<file path="src/rtl/add16_seq_arb.sv">
// Two-port arbiter that streams WIDTH-bit add/sub through a shared
// 16-bit group-PG adder, one slice per cycle, with a rippled carry.
module add16_seq_arb #(
  parameter int WIDTH = 32,
  localparam int NS = WIDTH / 16
) (
  input  logic             clk,
  input  logic             rst_n,
  input  logic             req0_valid,
  output logic             req0_ready,
  input  logic [WIDTH-1:0] req0_a,
  input  logic [WIDTH-1:0] req0_b,
  input  logic             req0_sub,
  input  logic             req1_valid,
  output logic             req1_ready,
  input  logic [WIDTH-1:0] req1_a,
  input  logic [WIDTH-1:0] req1_b,
  input  logic             req1_sub,
  output logic             rsp_valid,
  input  logic             rsp_ready,
  output logic [WIDTH-1:0] rsp_sum,
  output logic             rsp_cout,
  output logic             rsp_ovf,
  output logic             rsp_id,
  output logic [15:0]      add_a,
  output logic [15:0]      add_b,
  output logic             add_cin,
  input  logic [15:0]      add_s,
  input  logic             add_pg,
  input  logic             add_gg
);

  localparam int CW = (NS > 1) ? $clog2(NS) : 1;

  typedef enum logic [1:0] {
    IDLE,
    RUN,
    DONE
  } state_t;

  state_t           r_state;
  logic [WIDTH-1:0] r_a;
  logic [WIDTH-1:0] r_b;
  logic [WIDTH-1:0] r_sum;
  logic [CW-1:0]    r_k;
  logic             r_carry;
  logic             r_last;
  logic             r_cout;
  logic             r_ovf;
  logic             r_id;

  logic             w_idle;
  logic             w_run;
  logic             w_g0;
  logic             w_g1;
  logic             w_c;
  logic             w_end;
  logic             w_sub;
  logic [WIDTH-1:0] w_opa;
  logic [WIDTH-1:0] w_opb;
  logic [15:0]      w_sa;
  logic [15:0]      w_sb;

  assign w_idle = (r_state == IDLE);
  assign w_run  = (r_state == RUN);

  // A tie goes to whoever did not win last time.
  assign w_g0 = w_idle & req0_valid & (~req1_valid | r_last);
  assign w_g1 = w_idle & req1_valid & (~req0_valid | ~r_last);

  assign req0_ready = w_g0;
  assign req1_ready = w_g1;

  assign w_opa = w_g1 ? req1_a : req0_a;
  assign w_opb = w_g1 ? req1_b : req0_b;
  assign w_sub = w_g1 ? req1_sub : req0_sub;

  assign w_sa = r_a[16*r_k +: 16];
  assign w_sb = r_b[16*r_k +: 16];

  assign add_a   = w_run ? w_sa : '0;
  assign add_b   = w_run ? w_sb : '0;
  assign add_cin = w_run & r_carry;

  assign w_c   = add_gg | (add_pg & r_carry);
  assign w_end = (r_k == CW'(NS - 1));

  assign rsp_valid = (r_state == DONE);
  assign rsp_sum   = r_sum;
  assign rsp_cout  = r_cout;
  assign rsp_ovf   = r_ovf;
  assign rsp_id    = r_id;

  always_ff @(posedge clk or negedge rst_n) begin
    if (!rst_n) begin
      r_state <= IDLE;
      r_a     <= '0;
      r_b     <= '0;
      r_sum   <= '0;
      r_k     <= '0;
      r_carry <= 1'b0;
      r_last  <= 1'b1;
      r_cout  <= 1'b0;
      r_ovf   <= 1'b0;
      r_id    <= 1'b0;
    end else begin
      case (r_state)
        IDLE: begin
          if (w_g0 | w_g1) begin
            r_a     <= w_opa;
            r_b     <= w_opb ^ {WIDTH{w_sub}};
            r_carry <= w_sub;
            r_id    <= w_g1;
            r_last  <= w_g1;
            r_k     <= '0;
            r_state <= RUN;
          end
        end
        RUN: begin
          r_sum[16*r_k +: 16] <= add_s;
          r_carry <= w_c;
          r_k     <= r_k + 1'b1;
          if (w_end) begin
            r_cout  <= w_c;
            r_ovf   <= (r_a[WIDTH-1] == r_b[WIDTH-1]) &
                       (add_s[15] != r_a[WIDTH-1]);
            r_state <= DONE;
          end
        end
        DONE: begin
          if (rsp_ready) r_state <= IDLE;
        end
        default: r_state <= IDLE;
      endcase
    end
  end

endmodule

</file>
<file path="config.mk">
export PLATFORM = asap7
export DESIGN_NAME = add16_seq_arb
export DESIGN_NICKNAME = d
export VERILOG_FILES = /design/src/rtl/add16_seq_arb.sv
export SDC_FILE = /design/constraint.sdc
export NUM_CORES = 1
export LEC_CHECK = 0
export BUFFER_PORTS_ARGS = -buffer_cell BUFx2_ASAP7_75t_R
export CAP_MARGIN = 20
export CORE_MARGIN = 1.2
export CORE_UTILIZATION = 40
export CORNER = TC
export CTS_CLUSTER_DIAMETER = 30
export DETAILED_ROUTE_END_ITERATION = 16
export PLACE_DENSITY = 0.66
export SYNTH_ARGS = -nofsm -noshare
export SYNTH_HDL_FRONTEND = slang
export SYNTH_SLANG_ARGS = --single-unit
</file>
<file path="constraint.sdc">
# times in ps, capacitances in fF
create_clock -name clk -period 450 [get_ports clk]
set_clock_uncertainty 5 [all_clocks]
set_input_delay 90 -clock clk [delete_from_list [all_inputs] [get_ports clk]]
set_output_delay 90 -clock clk [all_outputs]
set_load 0.5 [all_outputs]
</file>
==> results of run 1 <==
report_power, final:
part           total (mW)  leakage [nW]  internal (mW)  switching (mW)
clock               0.151          2.07         0.0591          0.0918
combinational       0.891          60.9          0.477           0.413
sequential          0.597          18.9          0.483           0.113
cell type report:
cell class              instances  area, sq um
flip-flops and latches        104        39.42
fillers                      1252        110.2
well taps                     110        3.208
tie cells                     104        4.549
clock buffers                  11        1.327
multi-input cells             416        44.72
repair buffers                239        18.02
inverters                      45        1.968
clock inverters                 3       0.3062
state kept, by name (all words and copies together) (netlist names):
register	count
r_a	32
r_b	32
rsp_sum	32
r_state	2
r_carry	1
r_k	1
r_last	1
rsp_cout	1
rsp_id	1
rsp_ovf	1
path summary, 6_finish.rpt:
| path | startpoint | end | cells past startpoint |
|---|---|---|---|
| worst min register to register | rsp_ovf$_DFFE_PN0P_ | rsp_ovf$_DFFE_PN0P_ | 1 |
| max in group asynchronous | rst_n | r_b[19]$_DFFE_PN0P_ | 2 |
| worst max-delay path | r_state[0]$_DFFE_PN0P_ | add_b[7] | 4 |
| min in group clk | req1_b[17] | r_b[17]$_DFFE_PN0P_ | 3 |
| worst min-delay path | rst_n | r_a[20]$_DFFE_PN0P_ | 1 |
| worst max register to register | r_state[1]$_DFFE_PN0P_ | r_b[15]$_DFFE_PN0P_ | 6 |
cells in the final DEF, fill, tap and decap left out:
| cell | Yosys | routed |
|---|---|---|
| OA21x2 | 34 | 34 |
| DFFASRHQNx1 | 104 | 104 |
| AND3x4 | 1 | 1 |
| OA211x2 | 34 | 34 |
| AND2x2 | 34 | 34 |
| XOR2x2 | 32 | 32 |
| BUFx4 | 0 | 9 |
| BUFx3 | 3 | 12 |
| AND3x2 | 30 | 30 |
| AO221x1 | 1 | 1 |
| BUFx6f | 6 | 4 |
| NAND2x1 | 36 | 36 |
| AOI21x1 | 1 | 1 |
| AND3x1 | 8 | 8 |
| INVx1 | 45 | 45 |
| BUFx2 | 45 | 222 |
| AOI22x1 | 32 | 32 |
| TIEHIx1 | 1 | 104 |
| OR2x2 | 33 | 33 |
| AO21x2 | 0 | 1 |
| INVx6 | 0 | 2 |
| AO21x1 | 69 | 68 |
| NOR2x1 | 1 | 1 |
| OAI22x1 | 33 | 33 |
| INVx3 | 0 | 1 |
| OR3x1 | 35 | 35 |
| BUFx10 | 0 | 3 |
| OAI21x1 | 2 | 2 |
stage by stage:
step	power (mW)	util (%)
global placement	1.491	49.89
finish	1.638	50.74
floorplan	1.298	-
detailed placement	1.495	49.89
CTS	1.644	50.62
global route	1.713	50.74
repair_timing:
item / in CTS / in global routing
setup buffers: 0 / 3
setup endpoints to repair: 0 / 20
hold buffers: 0 / 0
routing by layer:
layer / global-route usage [%] / vias to the layer above / part of all wire (%)
M7: 0 / - / 0
M6: 0 / 0 / 0
M5: 3.937 / 0 / 7.1
M4: 3.313 / 139 / 11
M3: 16.07 / 464 / 44
M2: 21.15 / 3818 / 39
M1: - / 2636 / -
cell families (layout without fill, tap and decap cells):
| kind of cell | count (synthesis) | count (layout) | synth area share [%] |
|---|---|---|---|
| compound gates | 206 | 206 | 25.62 |
| xor+xnor | 32 | 32 | 5.608 |
| buf+inv | 103 | 298 | 8.029 |
| flops | 104 | 104 | 43.08 |
| other cells | 1 | 104 | 0.04779 |
| simple gates | 178 | 178 | 17.62 |
worst max-delay path, cell delays in order, from the launching register on:
cell and delay (ps):
DFFASRHQNx1 89, OR3x1 50, BUFx6f 43, OAI22x1 29, BUFx2 26
==> results.md, run 1 <==
* Resized Gates After CTS at 0
* Cell variety after synth at 25
* Clk sink count at 104
* CTS buffer count at 9
* Fmax at 2344 MHz
* Mapped Avg Cell Area at 0.1467 sq um
* Wire per inst at 2.225 microns
* Post-synth top area share at 43.08%
* Initial Utilization at 40.91%
* Min-delay worst type: in -> async
* Final setup fails at 0
* First-pass GRT wire length at 3520 microns
* Routed wl M3 at 1002 microns
* Yosys warning count at 1
* Design Area, Final at 113.5 sq um
* Ant. Diodes at 0
* Largest net degree at the start of global routing at 66
* DP HPWL at 1673 microns
* Core Area at 223.7 sq um
* Sum of negative setup slack at 0 ps
* DIE AREA at 307.2 sq um
* Total global-route track usage at 8.970%
* Post-layout min period at 426.7 ps
* Status: finished clean
* Crit path DAT at 332 ps
* Unrepaired setup endpoints after global routing: false
* Async SR Flop Fraction at 100.0%
* M2 WL at 886 microns
* Port bufs at 223
* Fin crit share at 94.82%
* Final nets at 1072
* Final hold viol count at 0
* H-tree levels at 3
* Root Driver: BUFx4
* Final wirelength at 2296 microns
* Std-Cell Rows at 55
* Die W at 17.53 microns
* WP data required at 355 ps
* Area Overhead vs Synth at 24.04%
* CTS max path bufs at 2
* CTS tree: done
* Top_reg_cell synth: DFFASRHQNx1
* Placed cells at 1015
* Via Count at 7057
* CTS clk-pin slew, worst paths at 32 ps
* Vias in the first global route at 6591
* Maximum VDD drop at 4850 uV
* Relative slew slack at 48.66%
* Mapped Cells at 624
* GRT overflow at 0
* Vias per cell at 6.838
* Setup CP Type: reg -> out
* Share of layout cells above drive strength 1 at 49.02%
* Post-Syn Area at 91.52 sq um
* Worst-path maximum fanout at 47
* Final worst setup slack at 23.31 ps
* Non-Filler Instances at 1032
* Post-route DRC at 0
* DR WL M4 at 244 microns
* GP Congestion at 0.5541
* PwrDens at 14430 nW/um^2
* Die Span Y at 17.53 microns
* DRT Pass-1 Iters at 4
* DP Worst Slack at 91.39 ps
* Skew-Pair Late Insertion Delay at 65 ps
* Top-count cell post-synth: DFFASRHQNx1
* Synth top cells by count: DFFASRHQNx1, AO21x1, BUFx2, INVx1, NAND2x1
* Hold_ws at 18.04 ps
* Initial DRC Count at 169
* I/O pins at 224
* Post-synthesis sequential area ratio at 43.08%
* Cell area after placement at 111.6 sq um
* Worst-Margin Slew at 164.3 ps
* Final Max Tran Viols at 0
* MaxCap Viol Count at 0
* CP startpoint kind: register
* Leading area contributor after synthesis: DFFASRHQNx1
* Worst R2R Setup Slack at 95 ps
* Routed Antenna Nets at 0
* Synth area leaders: DFFASRHQNx1, AO21x1, XOR2x2
* Crit path capture type: output pin
* Leakage power at 81.96 nW
* Synthesized flop and latch total at 104
Note: power is estimated with default switching activity, not from simulation.
==> inputs of run 2 (changes only) <==
Settings changed: PLACE_DENSITY 0.66 to 0.69.
==> run 2 against run 1 <==
Critical path depth rose by 1. Register-to-register slack gained 3 ps. Hold slack better by 4.0 ps. Largest power group unchanged.
==> results.md, run 2 (synthesis results as in run 1) <==
* Status: finished clean
* DR WL M4 at 258 microns
* Overall Power at 1.644 mW
* Maximum VDD drop at 6022 uV
* Final hold viol count at 0
* Most common cell after layout, fill and taps aside: BUFx2
* Post-route DRC at 0
* Fin crit share at 94.42%
* Total global-route track usage at 8.998%
* Via Count at 7162
* Fillers at 1270
* Initial DRC Count at 150
* Fmax at 2354 MHz
* Vias per cell at 6.913
* Initial Utilization at 40.91%
* Setup CP Type: reg -> out
* Cell area after placement at 111.5 sq um
* Vias in the first global route at 6648
* M2 WL at 841 microns
* DRT Pass-1 Iters at 3
* Final Max Tran Viols at 0
* Port bufs at 223
* Std-Cell Rows at 55
* Placed cells at 1016
* Largest net degree at the start of global routing at 77
* Leakage power at 81.89 nW
* CTS clk-pin slew, worst paths at 33 ps
* Hold Buf Count CTS at 0
* Final wirelength at 2306 microns
* GP Congestion at 0.5410
* Resized Gates After CTS at 0
* Final setup fails at 0
* Die Span Y at 17.53 microns
* H-tree levels at 3
* Sum of negative setup slack at 0 ps
* Core Area at 223.7 sq um
* Relative slew slack at 49.03%
* Hold_ws at 22.05 ps
* Area Overhead vs Synth at 24.58%
* Worst-Margin Slew at 163.1 ps
* WP data required at 355 ps
* Die W at 17.53 microns
* Crit path DAT at 330 ps
* DIE AREA at 307.2 sq um
* Non-Filler Instances at 1036
* First-pass GRT wire length at 3521 microns
* Post-layout min period at 424.9 ps
* Design Area, Final at 114.0 sq um
* Wire per inst at 2.226 microns
* CTS max path bufs at 2
* GRT overflow at 0
* Routed wl M3 at 1054 microns
* MaxCap Viol Count at 0
* CTS tree: done
* Final nets at 1074
* Root Driver: BUFx4
* Clk sink count at 104
* Routed Antenna Nets at 0
* Crit path capture type: output pin
* Most frequent cells in the layout: BUFx2, DFFASRHQNx1, TIEHIx1
* Ant. Diodes at 0
* Min-delay worst type: in -> async
* CP startpoint kind: register
* Worst-path maximum fanout at 24
* DP HPWL at 1690 microns
* I/O pins at 224
* Share of layout cells above drive strength 1 at 49.24%
* Unrepaired setup endpoints after global routing: false
* CTS buffer count at 9
* PwrDens at 14420 nW/um^2
* Skew-Pair Late Insertion Delay at 67 ps
run 2: cell types whose count changed in the layout (fill, tap and decap cells not counted):
cell,before,now
BUFx3,12,16
BUFx10,3,1
CKINVDCx5p33,0,2
INVx4,0,2
BUFx6f,4,3
INVx6,2,1
run 2: critical path, cell delays in order, from the launching register on:
cell and delay [ps]:
DFFASRHQNx1 82, INVx1 23, OR3x1 34, BUFx3 46, OAI22x1 29, BUFx2 25
run 2: cell type report:
class / instances / area (sq um) / share of cell area, %
tap: 110 / 3.208 / 2.813
clock buffer: 10 / 1.123 / 0.9847
inverter: 45 / 1.968 / 1.726
sequential: 104 / 39.42 / 34.58
multi-input combinational: 416 / 44.72 / 39.22
clock inverter: 6 / 1.006 / 0.8823
tie: 104 / 4.549 / 3.990
timing repair buffer: 241 / 18.02 / 15.81
run 2: per-layer routing:
layer	GRT usage, %	vias to the layer above	share of wire [%]
M7	0	-	0
M6	0	0	0
M5	3.818	0	6.6
M4	3.223	136	11
M3	16.84	526	46
M2	20.56	3858	36
M1	-	2642	-
run 2: through the flow:
| stage | setup slack (ps) | util (%) |
|---|---|---|
| 3_3_place_gp | 93.87 | 49.85 |
| 5_1_grt | 12.97 | 50.96 |
| 2_1_floorplan | 134.3 | - |
| 6_report | 25.12 | 50.96 |
| 4_1_cts | 11.14 | 50.80 |
| 3_5_place_dp | 90.78 | 49.85 |
run 2: what timing repair did:
| action | CTS | global route |
|---|---|---|
| setup buffers | 0 | 4 |
| hold endpoints to repair | 0 | 0 |
| setup endpoints to repair | 0 | 7 |
run 2: final timing paths:
kind	startpoint	to	slack (ps)	cells after the start
min in group clk	req1_b[17]	r_b[17]$_DFFE_PN0P_	37	3
setup reg to reg	r_state[1]$_DFFE_PN0P_	r_b[4]$_DFFE_PN0P_	98	6
max in group asynchronous	rst_n	rsp_sum[29]$_DFFE_PN0P_	293	2
hold reg to reg	rsp_ovf$_DFFE_PN0P_	rsp_ovf$_DFFE_PN0P_	52	1
hold / removal	rst_n	r_a[13]$_DFFE_PN0P_	22	1
setup / recovery	r_state[1]$_DFFE_PN0P_	add_b[1]	25	5
run 2: power by group:
part           switching [mW]  leakage [nW]  internal, mW
clock                   0.101          2.10        0.0538
sequential              0.111          18.9         0.483
combinational           0.417          60.8         0.477
